==> src/rtl/cva6_instr_sequencer.sv <==
// Instruction source for cva6_processor_shim: latches a fixed program on start and
// issues it in order over valid/ready, idling MEM_GAP cycles after each load/store.
module cva6_instr_sequencer #(
    parameter int NUM_INSTR = 4,
    parameter int ILEN      = 32,
    parameter int MEM_GAP   = 1,
    parameter int CW        = $clog2(NUM_INSTR + 1)
) (
    input  logic                      clk_i,
    input  logic                      rst_ni,
    input  logic                      start_i,
    input  logic                      flush_i,
    input  logic [NUM_INSTR*ILEN-1:0] prog_i,
    output logic [ILEN-1:0]           instr_o,
    output logic                      instr_valid_o,
    input  logic                      instr_ready_i,
    output logic                      busy_o,
    output logic                      done_o,
    output logic [CW-1:0]             pc_o,
    output logic [CW-1:0]             issued_cnt_o,
    output logic [CW-1:0]             mem_ops_o
);

    localparam int GW = (MEM_GAP > 0) ? $clog2(MEM_GAP + 1) : 1;

    localparam logic [1:0] S_IDLE  = 2'd0;
    localparam logic [1:0] S_ISSUE = 2'd1;
    localparam logic [1:0] S_GAP   = 2'd2;
    localparam logic [1:0] S_DONE  = 2'd3;

    logic [1:0]                state_q, state_d;
    logic [CW-1:0]             pc_q, pc_d;
    logic [CW-1:0]             issued_q, issued_d;
    logic [CW-1:0]             mem_q, mem_d;
    logic [GW-1:0]             gap_q, gap_d;
    logic [NUM_INSTR*ILEN-1:0] prog_q, prog_d;

    logic [ILEN-1:0] cur_instr;
    logic            is_mem;
    logic            last_slot;

    // Slot select is a compare-mux so pc==NUM_INSTR (in DONE) never indexes out of range.
    always_comb begin
        cur_instr = '0;
        for (int k = 0; k < NUM_INSTR; k++) begin
            if (pc_q == CW'(k)) cur_instr = prog_q[k*ILEN +: ILEN];
        end
    end

    assign is_mem    = (cur_instr[6:0] == 7'b0000011) || (cur_instr[6:0] == 7'b0100011);
    assign last_slot = (pc_q == CW'(NUM_INSTR - 1));

    always_comb begin
        state_d  = state_q;
        pc_d     = pc_q;
        issued_d = issued_q;
        mem_d    = mem_q;
        gap_d    = gap_q;
        prog_d   = prog_q;
        if (flush_i) begin
            state_d  = S_IDLE;
            pc_d     = '0;
            issued_d = '0;
            mem_d    = '0;
            gap_d    = '0;
        end else begin
            case (state_q)
                S_IDLE, S_DONE: begin
                    if (start_i) begin
                        prog_d   = prog_i;
                        pc_d     = '0;
                        issued_d = '0;
                        mem_d    = '0;
                        gap_d    = '0;
                        state_d  = S_ISSUE;
                    end
                end
                S_ISSUE: begin
                    if (instr_ready_i) begin
                        pc_d     = pc_q + 1'b1;
                        issued_d = issued_q + 1'b1;
                        if (is_mem) mem_d = mem_q + 1'b1;
                        // Finishing the program outranks the post-memory bubble.
                        if (last_slot) begin
                            state_d = S_DONE;
                        end else if (is_mem && (MEM_GAP > 0)) begin
                            state_d = S_GAP;
                            gap_d   = GW'(MEM_GAP);
                        end
                    end
                end
                default: begin
                    gap_d = gap_q - 1'b1;
                    if (gap_q <= GW'(1)) state_d = S_ISSUE;
                end
            endcase
        end
    end

    always_ff @(posedge clk_i or negedge rst_ni) begin
        if (!rst_ni) begin
            state_q  <= S_IDLE;
            pc_q     <= '0;
            issued_q <= '0;
            mem_q    <= '0;
            gap_q    <= '0;
            prog_q   <= '0;
        end else begin
            state_q  <= state_d;
            pc_q     <= pc_d;
            issued_q <= issued_d;
            mem_q    <= mem_d;
            gap_q    <= gap_d;
            prog_q   <= prog_d;
        end
    end

    assign instr_valid_o = (state_q == S_ISSUE);
    assign instr_o       = instr_valid_o ? cur_instr : '0;
    assign busy_o        = (state_q == S_ISSUE) || (state_q == S_GAP);
    assign done_o        = (state_q == S_DONE);
    assign pc_o          = pc_q;
    assign issued_cnt_o  = issued_q;
    assign mem_ops_o     = mem_q;

endmodule

==> config.mk <==
export PLATFORM = ihp-sg13g2
export DESIGN_NAME = cva6_instr_sequencer
export DESIGN_NICKNAME = d
export VERILOG_FILES = /design/src/rtl/cva6_instr_sequencer.sv
export SDC_FILE = /design/constraint.sdc
export NUM_CORES = 1
export LEC_CHECK = 0
export BUFFER_PORTS_ARGS = -buffer_cell sg13g2_buf_4
export CORE_MARGIN = 18
export CORE_UTILIZATION = 53
export DETAILED_ROUTE_END_ITERATION = 7
export GPL_ROUTABILITY_DRIVEN = 0
export HOLD_SLACK_MARGIN = 0.06
export PLACE_DENSITY = 0.87
export SYNTH_ARGS = -nofsm -noshare
export SYNTH_HDL_FRONTEND = slang
export SYNTH_SLANG_ARGS = --single-unit
==> constraint.sdc <==
create_clock -name clk_i -period 1.4 [get_ports clk_i]
set_input_delay 0.42 -clock clk_i [delete_from_list [all_inputs] [get_ports clk_i]]
set_output_delay 0.42 -clock clk_i [all_outputs]
set_load 0.01 [all_outputs]
==> ihp-sg13g2_excerpts/config.mk <==
# From ihp-sg13g2/config.mk (excerpt)
# The design's config.mk overrides what is set with ?=.
export DONT_USE_CELLS += \
sg13g2_lgcp_1 \
sg13g2_sighold \
sg13g2_slgcp_1 \
sg13g2_dfrbp_2
export CORE_MARGIN ?= 17.5
export PLACE_DENSITY ?= 0.65
export MIN_ROUTING_LAYER    ?= Metal2
export MAX_ROUTING_LAYER    ?= Metal5
==> ihp-sg13g2_excerpts/tech.lef <==
# From ihp-sg13g2/lef/sg13g2_tech.lef (excerpt)
LAYER Metal1
  TYPE ROUTING ;
  DIRECTION HORIZONTAL ;
  PITCH 0.42 ;
  WIDTH 0.16 ;
END Metal1
LAYER Metal2
  TYPE ROUTING ;
  DIRECTION VERTICAL ;
  PITCH 0.48 ;
  WIDTH 0.20 ;
END Metal2
LAYER Metal3
  TYPE ROUTING ;
  DIRECTION HORIZONTAL ;
  PITCH 0.42 ;
  WIDTH 0.20 ;
END Metal3
LAYER Metal4
  TYPE ROUTING ;
  DIRECTION VERTICAL ;
  PITCH 0.48 ;
  WIDTH 0.20 ;
END Metal4
LAYER Metal5
  TYPE ROUTING ;
  DIRECTION HORIZONTAL ;
  PITCH 0.42 ;
  WIDTH 0.20 ;
END Metal5
# From ihp-sg13g2/lef/sg13g2_stdcell.lef (excerpt)
SITE CoreSite
  CLASS CORE ;
  SIZE 0.48 BY 3.78 ;
END CoreSite
==> ihp-sg13g2_excerpts/setRC.tcl <==
# From ihp-sg13g2/setRC.tcl (excerpt)
# Resistance in kohm and capacitance in pF, per um of wire. Final timing uses extracted values instead.
set_layer_rc -layer Metal2 -resistance 2.53519E-03 -capacitance 1.69121E-04
set_layer_rc -layer Metal3 -resistance 1.54329E-03 -capacitance 1.82832E-04
set_layer_rc -layer Metal4 -resistance 6.31424E-04 -capacitance 1.66454E-04
set_layer_rc -layer Metal5 -resistance 6.84051E-04 -capacitance 8.57431E-05
set_wire_rc -signal -resistance 2.07259E-03 -capacitance 1.73072E-04
set_wire_rc -clock -resistance 2.48603E-03 -capacitance 1.44812E-04
==> ihp-sg13g2_excerpts/cells.lib <==
/* An excerpt, not the whole library; the values are those that the flow read. It holds, for a
   selection of cell families, the type with the most instances after synthesis of the first run.
   Some cells of the worst setup path after synthesis of the first run are included. Some of that
   path's arcs have their delay table, with only the index points near the path's slews and loads.
   Of an arc's conditions, only those that set its delay on the path are kept. The other tables are
   samples, cut to their first index points. Everything else is left out. */
/* ihp-sg13g2/lib/sg13g2_stdcell_typ_1p20V_25C.lib */
library (sg13g2_stdcell_typ_1p20V_25C) {
  delay_model : table_lookup;
  capacitive_load_unit (1,pf);
  leakage_power_unit : "1pW";
  time_unit : "1ns";
  voltage_unit : "1V";
  nom_temperature : 25;
  nom_voltage : 1.2;
  operating_conditions (sg13g2_stdcell_typ_1p20V_25C) {
    process : 1;
    temperature : 25;
    voltage : 1.2;
  }
  lu_table_template (TIMING_DELAY_7x7ds1) {
    variable_1 : input_net_transition;
    variable_2 : total_output_net_capacitance;
  }
  power_lut_template (passive_POWER_7x1ds1) {
    variable_1 : input_transition_time;
  }
  cell (sg13g2_a21oi_1) {
    area : 9.072;
    pin (Y) {
      direction : "output";
      function : "!((A1*A2)+B1)";
      timing () {
        related_pin : "A1";
        timing_sense : negative_unate;
        timing_type : combinational;
        cell_rise (TIMING_DELAY_7x7ds1) {
          index_1 ("0.0186, 0.0966");
          index_2 ("0.001, 0.0234, 0.039");
          values ( \
            "0.0469102, 0.178703, 0.268736", \
            "0.0726478, 0.211162, 0.301619" \
          );
        }
      }
    }
    pin (A1) {
      direction : "input";
      capacitance : 0.00301392;
    }
    pin (A2) {
      direction : "input";
      capacitance : 0.00304949;
    }
    pin (B1) {
      direction : "input";
      capacitance : 0.00287829;
    }
  }
  cell (sg13g2_a22oi_1) {
    area : 10.8486;
    cell_leakage_power : 138.865;
    pin (Y) {
      direction : "output";
      function : "!((A1*A2)+(B1*B2))";
      timing () {
        related_pin : "A2";
        timing_sense : negative_unate;
        timing_type : combinational;
        when : "(A1 * B1)";
        cell_fall (TIMING_DELAY_7x7ds1) {
          index_1 ("0.0186, 0.0966, 0.174");
          index_2 ("0.001, 0.0234");
          values ( \
            "0.0483823, 0.143352", \
            "0.0785711, 0.180684", \
            "0.0991092, 0.213344" \
          );
        }
      }
    }
    pin (A1) {
      direction : "input";
      capacitance : 0.00310361;
    }
    pin (A2) {
      direction : "input";
      capacitance : 0.00309569;
    }
    pin (B1) {
      direction : "input";
      capacitance : 0.00303787;
    }
    pin (B2) {
      direction : "input";
      capacitance : 0.00301539;
    }
  }
  cell (sg13g2_buf_2) {
    area : 9.072;
    cell_leakage_power : 181.545;
    pin (X) {
      direction : "output";
      function : "A";
      timing () {
        related_pin : "A";
        timing_sense : positive_unate;
        timing_type : combinational;
        cell_rise (TIMING_DELAY_7x7ds1) {
          index_1 ("0.0186, 0.0966");
          index_2 ("0.001, 0.0468");
          values ( \
            "0.0560683, 0.126202", \
            "0.0935084, 0.164723" \
          );
        }
        cell_fall (TIMING_DELAY_7x7ds1) {
          index_1 ("0.0186, 0.0966, 0.174");
          index_2 ("0.001, 0.0468, 0.078");
          values ( \
            "0.0610477, 0.122568, 0.157706", \
            "0.0973287, 0.160149, 0.195372", \
            "0.121182, 0.185907, 0.221283" \
          );
        }
      }
    }
    pin (A) {
      direction : "input";
      capacitance : 0.00261926;
    }
  }
  cell (sg13g2_dfrbpq_1) {
    area : 48.9888;
    cell_leakage_power : 510.516;
    pin (Q) {
      direction : "output";
      function : "IQ";
      timing () {
        related_pin : "CLK";
        timing_sense : non_unate;
        timing_type : rising_edge;
        cell_fall (TIMING_DELAY_7x7ds1) {
          index_1 ("0.0186, 0.0966, 0.174");
          index_2 ("0.001, 0.0234, 0.039");
          values ( \
            "0.154285, 0.209118, 0.243731", \
            "0.191894, 0.246853, 0.281603", \
            "0.217177, 0.272107, 0.306819" \
          );
        }
      }
    }
    pin (CLK) {
      direction : "input";
      capacitance : 0.00276968;
      internal_power () {
        rise_power (passive_POWER_7x1ds1) {
          index_1 ("0.0186, 0.0966");
          values ( \
            "0.0110468, 0.0106605" \
          );
        }
      }
    }
    pin (D) {
      direction : "input";
      capacitance : 0.00141962;
    }
    pin (RESET_B) {
      direction : "input";
      capacitance : 0.00508666;
    }
    ff (IQ,IQN) {
      clear : "RESET_B'";
      clocked_on : "CLK";
      next_state : "D";
    }
  }
  cell (sg13g2_mux2_1) {
    area : 18.144;
    cell_leakage_power : 246.339;
    pin (X) {
      direction : "output";
      function : "(!S*A0)+(S*A1)";
    }
    pin (A0) {
      direction : "input";
      capacitance : 0.00278055;
    }
    pin (A1) {
      direction : "input";
      capacitance : 0.00288461;
    }
    pin (S) {
      direction : "input";
      capacitance : 0.00505031;
    }
  }
  cell (sg13g2_nor3_1) {
    area : 9.072;
    pin (Y) {
      direction : "output";
      function : "!(A+B+C)";
      timing () {
        related_pin : "A";
        timing_sense : negative_unate;
        timing_type : combinational;
        cell_rise (TIMING_DELAY_7x7ds1) {
          index_1 ("0.0186, 0.0966, 0.174");
          index_2 ("0.001, 0.0234");
          values ( \
            "0.0767666, 0.275602", \
            "0.10234, 0.302984", \
            "0.117871, 0.324683" \
          );
        }
      }
    }
    pin (A) {
      direction : "input";
      capacitance : 0.00301098;
    }
    pin (B) {
      direction : "input";
      capacitance : 0.00302226;
    }
    pin (C) {
      direction : "input";
      capacitance : 0.00289876;
    }
  }
  cell (sg13g2_o21ai_1) {
    area : 9.072;
    cell_leakage_power : 126.64;
    pin (Y) {
      direction : "output";
      function : "!((A1+A2)*B1)";
    }
    pin (A1) {
      direction : "input";
      capacitance : 0.00337155;
    }
    pin (A2) {
      direction : "input";
      capacitance : 0.0033406;
    }
    pin (B1) {
      direction : "input";
      capacitance : 0.00320963;
    }
  }
}
# Cells and area after synthesis of the first run, for the excerpt's cell types
# synth_cells_by_type
cell	n	total_area_um2
dfrbpq_1	139	6809.4
mux2_1	130	2358.7
a22oi_1	55	596.7
a21oi_1	31	281.2
buf_2	26	235.9
o21ai_1	10	90.7
nor3_1	4	36.3
types not in the excerpt (25)	73	910.8
total	468	11319.8

# Cell delays on the worst setup path before layout of the first run
# Ideal clock, no wire load.
# synth_path_start
kind	register -> output
launch_clk_at_ns	0.0000
# synth_path_arcs
cell	pins	edges	in_slew_ns	output_load_pF	arc_delay_ns
dfrbpq_1	CLK->Q	rise->fall	0.0000	0.0242	0.2018
buf_2	A->X	fall->fall	0.0810	0.0423	0.1464
nor3_1	A->Y	fall->rise	0.0761	0.0027	0.1105
buf_2	A->X	rise->rise	0.0762	0.0242	0.1196
buf_2	A->X	rise->rise	0.0616	0.0315	0.1238
a22oi_1	A2->Y	rise->fall	0.0751	0.0030	0.0794
a21oi_1	A1->Y	fall->rise	0.0586	0.0100	0.1144
# synth_path_end
arrival_ns	0.8960
required_time_ns	0.9800
slack_ns	0.0840

==> results of run 1 <==
flip-flops by register name, indices dropped and copies added, names as in the netlist:
name / flops
state_q: 2
prog_q: 128
mem_ops_o: 3
pc_o: 3
issued_cnt_o: 3
stage by stage:
step           hold slack, ps  std cells  worst slack, ps
5_1_grt                   214        770             -454
6_report                  245        770             -365
2_1_floorplan             299        468             84.0
3_5_place_dp              310        688             -103
4_1_cts                   224        763             -346
3_3_place_gp              306        688            -21.0
worst max-delay path: cells and delay by family (launching register included):
family / cells / cell delay [ps]
simple gates: 2 / 250
compound gates: 2 / 200
buf+inv: 3 / 330
flops: 1 / 190
worst max path at each step:
stage | from | end | cells after the start
5_1_grt | pc_o[2]$_DFFE_PN0P_ | instr_o[31] | 7
3_3_place_gp | pc_o[2]$_DFFE_PN0P_ | instr_o[10] | 6
6_report | pc_o[2]$_DFFE_PN0P_ | instr_o[31] | 7
3_5_place_dp | pc_o[2]$_DFFE_PN0P_ | instr_o[22] | 6
2_1_floorplan | pc_o[1]$_DFFE_PN0P_ | instr_o[11] | 6
4_1_cts | pc_o[2]$_DFFE_PN0P_ | instr_o[17] | 7
power by group:
part / switching, W / internal, W
Clock: 0.00147 / 0.00341
Sequential: 0.000322 / 0.00624
Combinational: 0.000512 / 0.000941
Total: 0.00230 / 0.0106
cell type report:
type | count | area (um^2)
inverter | 6 | 50.8
timing repair buffer | 278 | 4220
clock buffer | 49 | 1500
sequential | 139 | 6820
multi-input combinational | 287 | 4230
clock inverter | 11 | 59.9
fill | 637 | 4010
what timing repair did:
action                                  CTS  global route
resized for setup                        44            39
setup buffers                            15             7
pin swaps                                38            33
hold endpoints to repair                  0             0
endpoints found under the setup margin   39            41
synth_stat cells:
master | number | share of area
dfrbpq_1 | 139 | 0.60
mux2_1 | 130 | 0.21
a22oi_1 | 55 | 0.053
a21oi_1 | 31 | 0.025
buf_2 | 26 | 0.021
o21ai_1 | 10 | 0.0080
and2_1 | 8 | 0.0064
nand2_1 | 7 | 0.0045
nor2_1 | 7 | 0.0045
buf_1 | 6 | 0.0038
inv_1 | 6 | 0.0029
mux4_1 | 6 | 0.020
nand3b_1 | 4 | 0.0045
nor3_1 | 4 | 0.0032
nor4_1 | 4 | 0.0038
nand2b_1 | 3 | 0.0024
a221oi_1 | 2 | 0.0026
buf_4 | 2 | 0.0026
buf_8 | 2 | 0.0042
nand2b_2 | 2 | 0.0026
nand3_1 | 2 | 0.0016
or3_1 | 2 | 0.0022
a21o_1 | 1 | 0.0011
and3_1 | 1 | 0.0011
nand2_2 | 1 | 0.00096
nor2_2 | 1 | 0.00096
nor2b_1 | 1 | 0.00080
nor3_2 | 1 | 0.0014
nor4_2 | 1 | 0.0019
or2_1 | 1 | 0.00080
xnor2_1 | 1 | 0.0013
xor2_1 | 1 | 0.0013
routing by layer:
metal	part of all wire	wire length, um	vias to the layer above	GRT usage
Metal1	-	-	2465	-
Metal2	0.53	15000	2417	0.287
Metal3	0.43	12400	201	0.173
Metal4	0.038	1080	5	0.00353
Metal5	0.0012	35	-	0
cells by family after synthesis:
logic type,Yosys count,synth area share
flops,139,0.602
mux,136,0.229
compound gates,99,0.0893
simple gates,50,0.0438
buf+inv,42,0.0343
xor+xnor,2,0.00256
==> out/qor.yml, run 1 <==
final_cell_mix: "buf_4, dfrbpq_1, mux2_1"
antenna_found_initial: 0
p_leak_nw: 464
outcome: "finished, violations left"
htreeDepth: 5
routed_via_density: 6.61
rsz0062_at_grt: "yes"
min_path_cells: 2
reg2reg_to: "prog_q[110]$_DFFE_PN0P_"
required_ps: 980
fin_setup_tns_ps: -9700
syn_inst: 468
cp-start-kind: "flop"
fin_nets: 894
port_buffers: 176
die-width_um: 182
drv_fanout: 1
die_h_um: 182
worst_pin_slew_ps: 235
grt_pass1_wl_mm: 41.9
finalSetupViolations: 33
p_per_area_nw_per_um2: 764
r2r_slack_ps: 90
hold_path.class: "primary input to flop"
synth_seq_cells: 139
routed_wl_mm: 28.5
ant_nets: 0
grt_pass1_vias: 5418
violations: "fanout limit, setup timing"
hpwlAfterDp_mm: 20.2
syn-num-nets: 601
cts_made_buffers: 49
syn_area_um2: 11300
holdCritStartpoint: "prog_i[27]"
drv_cap: 0
worstReg2RegStart: "state_q[1]$_DFFE_PN0P_"
min_period_ps: 1760
grt.overflow.total: 0
cts.sink_count: 139
seq_area_frac_synth: 0.602
hold_viol_final: 0
wl_per_cell_um: 37.0
worstSetupEndpointType: "primary output"
stdcell_area_um2: 16900
crit_chain: "nand2b_2, nor2_2, buf_1, buf_8, a22oi_1, a21oi_1, buf_4"
yosysUniqueCellTypes: 32
fmax_mhz: 567
yosysWarnings: 1
tritoncts: "built"
whs_endpoint: "prog_q[27]$_DFFE_PN0P_"
ios: 177
crit_path_max_incr_delay_ps: 190
clk_latency_ps: 370
ff2ff_path_depth: 7
area_growth_pct: 49.1
fin_util: 0.808
core_area_um2: 20900
fin_crit_sh: 1.26
criticalPathCategory: "flop to primary output"
root_buffer: "buf_8"
drc_errors: 0
track_usage: 0.112
drt-initial-drc-count: 340
crit_arrival_ps: 1340
drive_gt1_frac: 0.412
path_max_fanout: 7
die_area_um2: 33200
syn_area_per_cell_um2: 24.2
rows: 38
power_w: 0.0129
num_vias: 5088
fin_skew_ps: 10.8
layout_commonest_cell: "buf_4"
slew_viol_final: 0
timing.final.ws_setup_ps: -365
holdBufCountCts: 0
grt_start_max_net_pins: 17
drt_pre_antenna_iters: 4
cts.clk_slew.worst_paths_ps: 30
max-slew-margin-rel: 0.906
start_util: 0.542
crit_slowest_cell: "dfrbpq_2"
num_tap_cells: 0
clock_path_buffers: 3
irDropWorstVdd_v: 0.00828
n_antenna_cell: 0
post_dp_cell_area_um2: 14500
Note: power is estimated with default switching activity, not from simulation.
==> inputs of run 2 (changes only) <==
==> constraint.sdc (replaced) <==
create_clock -name clk_i -period 1.4 [get_ports clk_i]
set_input_delay 0.07 -clock clk_i [delete_from_list [all_inputs] [get_ports clk_i]]
set_output_delay 0.07 -clock clk_i [all_outputs]
set_load 0.01 [all_outputs]
==> run 2 against run 1 <==
Against the previous run: sequential share of layout area decreased by 3.9 points; design area up 11%; combinational power rose by 17%; first-iteration DRC count increased by 57%; the run still ends with fanout limit, setup timing unresolved; clock power increased by 1%; wire length grew 25%; via count up 19%; total power increased by 2.7%; sequential power rose by 0.6%; utilization rose by 8.6 points.
==> out/qor.yml, run 2 (synthesis results as in run 1) <==
outcome: "finished, violations left"  # unchanged
violations: "fanout limit, setup timing"  # unchanged
die_area_um2: 33200  # unchanged
grt_pass1_vias: 6062  # was 5418
cp.buffers_inverters: 3  # unchanged
post_dp_cell_area_um2: 14200  # was 14500 um^2
drt-initial-drc-count: 534  # was 340
largest_reg_flops: 128  # unchanged
register_area_um2: 6810  # was 6820 um^2
cp-start-kind: "flop"  # unchanged
grt.overflow.total: 0  # unchanged
crit_arrival_ps: 1390  # was 1340 ps
drt_pre_antenna_iters: 6  # was 4
start_util: 0.542  # unchanged
routed_wl_mm: 35.5  # was 28.5 mm
p_per_area_nw_per_um2: 709  # was 764 nW/um^2
routed_via_density: 6.70  # was 6.61
wl_per_cell_um: 39.3  # was 37.0 um
criticalPathCategory: "flop to primary output"  # unchanged
multiInputGateArea_um2: 4250  # was 4230 um^2
cp_common_cell: "buf_8"
num_tap_cells: 0  # unchanged
cts.clk_slew.worst_paths_ps: 30  # about the same
critical-path-top-delay-family: "buffers and inverters"  # unchanged
root_buffer: "buf_8"  # unchanged
drc_errors: 0  # unchanged
required_ps: 1330  # was 980 ps
hold_viol_final: 0  # unchanged
ant_nets: 0  # unchanged
clock_path_buffers: 3  # unchanged
clk_latency_ps: 370  # about the same
area_growth_pct: 64.9  # was 49.1%
rows: 38  # unchanged
crit_slowest_cell: "dfrbpq_2"  # unchanged
stdcell_area_um2: 18700  # was 16900 um^2
fin_crit_sh: 1.04  # was 1.26
irDropWorstVdd_v: 0.0193  # was 0.00828 V
worstSetupEndpointType: "primary output"  # unchanged
hpwlAfterDp_mm: 20.0  # was 20.2 mm
grt_start_max_net_pins: 17  # unchanged
tritoncts: "built"  # unchanged
layout_commonest_cell: "buf_4"  # unchanged
num_vias: 6046  # was 5088
p_leak_nw: 404  # was 464 nW
fin_skew_ps: 5.47  # was 10.8 ps
finalSetupViolations: 24  # was 33
fin_nets: 1026  # was 894
crit_chain: "nand2b_2, nor2_2, buf_8, buf_8, a22oi_1, a21oi_2, buf_4"  # was nand2b_2, nor2_2, buf_1, buf_8, a22oi_1, a21oi_1, buf_4
fmax_mhz: 686  # was 567 MHz
regMostFlops: "prog_q"  # unchanged
worst_pin_slew_ps: 418  # was 235 ps
cts_made_buffers: 49  # unchanged
drive_gt1_frac: 0.336  # was 0.412
fin_util: 0.894  # was 0.808
rsz0062_at_grt: "yes"  # unchanged
max-slew-margin-rel: 0.833  # was 0.906
die_h_um: 182  # unchanged
hold_path.class: "primary input to flop"  # unchanged
grt_pass1_wl_mm: 48.9  # was 41.9 mm
n_antenna_cell: 0  # unchanged
slew_viol_final: 0  # unchanged
core_area_um2: 20900  # unchanged
fill_cells: 440  # was 637
port_buffers: 176  # unchanged
ios: 177  # unchanged
min_period_ps: 1460  # was 1760 ps
antenna_found_initial: 0  # unchanged
path_max_fanout: 6  # was 7
die-width_um: 182  # unchanged
dp_slack_ps: 139  # was -103 ps
drv_fanout: 1  # unchanged
crit_path_max_incr_delay_ps: 200  # was 190 ps
drv_cap: 0  # unchanged
htreeDepth: 5  # unchanged
track_usage: 0.132  # was 0.112
timing.final.ws_setup_ps: -57.4  # was -365 ps
cts.sink_count: 139  # unchanged
final_cell_mix: "buf_4, dfrbpq_1, dlygate4sd3_1"  # was buf_4, dfrbpq_1, mux2_1
-- run 2: report_power, final --
group / internal, W / switching, W
logic: 0.00109 / 0.000618
registers: 0.00624 / 0.000366
clock network: 0.00341 / 0.00153
-- run 2: cell type report --
class	instances	share of cell area
repair buffers	410	0.322
multi-input cells	287	0.228
clock inverters	11	0.00321
inverters	6	0.00185
flip-flops and latches	139	0.365
clock buffers	49	0.0806
-- run 2: metal layers --
| metal | vias to the layer above | GRT usage | wire length (um) |
|---|---|---|---|
| Metal5 | - | 0 | 8 |
| Metal4 | 2 | 0.00828 | 2990 |
| Metal3 | 385 | 0.183 | 13500 |
| Metal2 | 2929 | 0.359 | 18900 |
| Metal1 | 2730 | - | - |
-- run 2: repair_timing --
item / 4_1_cts / 5_1_grt
hold buffers: 132 / 0
endpoints found under the hold margin: 140 / 0
gates resized for setup: 45 / 41
pin swaps: 10 / 38
setup endpoints to repair: 32 / 33
setup buffers: 17 / 10
-- run 2: final timing paths --
kind                                        start                      end  slack, ps  cells after the start
setup / recovery              pc_o[2]$_DFFE_PN0P_              instr_o[24]        -60                      7
hold / removal                            flush_i   state_q[0]$_DFFE_PN0P_        260                      3
setup reg to reg           state_q[0]$_DFFE_PN0P_   prog_q[44]$_DFFE_PN0P_         50                      6
hold reg to reg            prog_q[73]$_DFFE_PN0P_   prog_q[73]$_DFFE_PN0P_        320                      1
max in group asynchronous                  rst_ni   prog_q[66]$_DFFE_PN0P_        500                      4
min in group asynchronous                  rst_ni  prog_q[126]$_DFFE_PN0P_        440                      3
-- run 2: per-stage QoR --
stage | hold WS [ps] | total power, W | cells | TNS (ps)
2_1_floorplan | 167 | 0.00715 | 468 | 0
3_3_place_gp | 238 | 0.00776 | 683 | 0
3_5_place_dp | 245 | 0.00781 | 683 | 0
4_1_cts | 233 | 0.0129 | 892 | 0
5_1_grt | 243 | 0.0136 | 902 | -2150
6_report | 260 | 0.0132 | 902 | -613
-- run 2: worst register-to-register path, stage by stage (launching register included) --
cell and delay, ps:
dfrbpq_1 220, xor2_1 160, nor3_2 180, buf_8 140, buf_2 130, buf_2 180, mux2_1 210
==> inputs of run 3 (changes only) <==
--- a/config.mk
+++ b/config.mk
@@ -6,6 +6,7 @@
 export NUM_CORES = 1
 export LEC_CHECK = 0
 export BUFFER_PORTS_ARGS = -buffer_cell sg13g2_buf_4
+export CORE_ASPECT_RATIO = 0.7
 export CORE_MARGIN = 18
 export CORE_UTILIZATION = 53
 export DETAILED_ROUTE_END_ITERATION = 7
==> run 3 against run 2 <==
Against the previous run: the run still ends with fanout limit, setup timing unresolved; sequential share of layout area down 0.22 points; largest cell class unchanged; design area up 0.67%; global-route usage up 0.53 points; die area up 0.51%.
==> out/qor.yml, run 3 (synthesis results as in run 1) <==
rsz0062_at_grt: "yes"  # unchanged
critical-path-top-delay-family: "buffers and inverters"  # unchanged
crit_slowest_cell: "dfrbpq_2"  # unchanged
crit_path_max_incr_delay_ps: 210  # was 200 ps
routed_via_density: 6.69  # was 6.70
cp_common_cell: "buf_8"  # unchanged
fin_nets: 1024  # was 1026
final_cell_mix: "buf_4, dfrbpq_1, dlygate4sd3_1"  # unchanged
fin_crit_sh: 1.02  # was 1.04
criticalPathCategory: "flop to primary output"  # unchanged
port_buffers: 176  # unchanged
largest_reg_flops: 128  # unchanged
die_h_um: 158  # was 182 um
crit_chain: "buf_8, nor3_2, buf_2, buf_8, a22oi_1, a21oi_2, buf_8"  # was nand2b_2, nor2_2, buf_8, buf_8, a22oi_1, a21oi_2, buf_4
start_util: 0.537  # was 0.542
ant_nets: 0  # unchanged
track_usage: 0.137  # was 0.132
antenna_found_initial: 0  # unchanged
grt_pass1_wl_mm: 50.4  # was 48.9 mm
regMostFlops: "prog_q"  # unchanged
hpwlAfterDp_mm: 20.5  # was 20.0 mm
path_max_fanout: 7  # was 6
hold_viol_final: 0  # unchanged
p_per_area_nw_per_um2: 704  # was 709 nW/um^2
die-width_um: 211  # was 182 um
worst_pin_slew_ps: 289  # was 418 ps
hold_path.class: "primary input to flop"  # unchanged
num_tap_cells: 0  # unchanged
timing.final.ws_setup_ps: -21.7  # was -57.4 ps
outcome: "finished, violations left"  # unchanged
drv_cap: 0  # unchanged
fill_cells: 472  # was 440
drt_pre_antenna_iters: 5  # was 6
routed_wl_mm: 35.5  # about the same
area_growth_pct: 66.0  # was 64.9%
drt-initial-drc-count: 465  # was 534
num_vias: 6023  # was 6046
worstSetupEndpointType: "primary output"  # unchanged
tritoncts: "built"  # unchanged
fmax_mhz: 703  # was 686 MHz
drv_fanout: 1  # unchanged
slew_viol_final: 0  # unchanged
htreeDepth: 5  # unchanged
violations: "fanout limit, setup timing"  # unchanged
power_w: 0.0132  # about the same
cp.buffers_inverters: 4  # was 3
root_buffer: "buf_8"  # unchanged
p_leak_nw: 408  # was 404 nW
n_antenna_cell: 0  # unchanged
core_area_um2: 21100  # was 20900 um^2
clk_latency_ps: 360  # was 370 ps
rows: 32  # was 38
grt_start_max_net_pins: 17  # unchanged
crit_arrival_ps: 1350  # was 1390 ps
layout_commonest_cell: "buf_4"  # unchanged
cts.clk_slew.worst_paths_ps: 30  # about the same
grt_pass1_vias: 6248  # was 6062
die_area_um2: 33300  # was 33200 um^2
min_period_ps: 1420  # was 1460 ps
required_ps: 1330  # about the same
cts_made_buffers: 49  # unchanged
fin_setup_tns_ps: -21.7  # was -613 ps
irDropWorstVdd_v: 0.0101  # was 0.0193 V
ios: 177  # unchanged
max-slew-margin-rel: 0.885  # was 0.833
drive_gt1_frac: 0.340  # was 0.336
cp-start-kind: "flop"  # unchanged
grt.overflow.total: 0  # unchanged
drc_errors: 0  # unchanged
fin_skew_ps: 5.79  # was 5.47 ps
finalSetupViolations: 1  # was 24
cts.sink_count: 139  # unchanged
clock_path_buffers: 3  # unchanged
wl_per_cell_um: 39.4  # was 39.3 um
[run 3: changes by cell type in the layout (fill, tap and decap cells not counted), moves of 2 or more]
cell and change:
buf_2 -9, buf_8 +7, a21oi_1 -3, a21oi_2 +3, buf_4 -3, buf_1 +2, dfrbpq_1 -2, dfrbpq_2 +2
[run 3: power breakdown]
part / internal, W / switching, W
combinational: 0.00110 / 0.000618
clock: 0.00341 / 0.00151
sequential: 0.00624 / 0.000355
[run 3: area by class of cell]
type,instances,area [um^2],share of cell area
Inverter,6,34.5,0.00183
Multi-Input combinational cell,287,4270,0.227
Clock buffer,49,1500,0.0800
Sequential cell,139,6820,0.363
Clock inverter,11,59.9,0.00319
Timing Repair Buffer,408,6100,0.325
[run 3: repair_timing]
action                                  4_1_cts  5_1_grt
hold buffers                                132        0
pin swaps                                     8       37
hold endpoints to repair                    138        0
setup buffers                                14       14
gates cloned                                  0        0
endpoints found under the setup margin       32       35
gates resized for setup                      44       53
[run 3: metal layers]
metal,global-route usage,routed length [um],up-vias
Metal5,0,24,-
Metal4,0.0162,2720,4
Metal3,0.191,14000,341
Metal2,0.370,18800,2952
Metal1,-,-,2726
[run 3: worst register-to-register path: stages (launching register included)]
cell      delay (ps)
dfrbpq_2         230
buf_1            130
buf_2            160
nor4_1            80
or3_2            240
or3_1            190
o21ai_1          130
[run 3: path summary, 6_finish.rpt]
check                      slack (ps)                        to                    start  depth (start not counted)
hold reg to reg                   320   prog_q[122]$_DFFE_PN0P_  prog_q[122]$_DFFE_PN0P_                          1
min in group asynchronous         420    prog_q[77]$_DFFE_PN0P_                   rst_ni                          3
hold / removal                    270    state_q[0]$_DFFE_PN0P_                  flush_i                          3
setup reg to reg                  100  mem_ops_o[2]$_DFFE_PN0P_      pc_o[1]$_DFFE_PN0P_                          6
setup / recovery                  -20               instr_o[29]      pc_o[0]$_DFFE_PN0P_                          7
max in group asynchronous         550    prog_q[31]$_DFFE_PN0P_                   rst_ni                          4
[run 3: stage by stage]
step | util | cells | instance area, um^2 | setup slack (ps) | hold slack, ps
floorplan | - | 468 | 11300 | 283 | 167
global placement | 0.673 | 681 | 14200 | 187 | 240
detailed placement | 0.673 | 681 | 14200 | 107 | 248
CTS | 0.867 | 887 | 18300 | 2.36 | 248
global route | 0.892 | 900 | 18800 | -98.3 | 251
finish | 0.892 | 900 | 18800 | -21.7 | 268
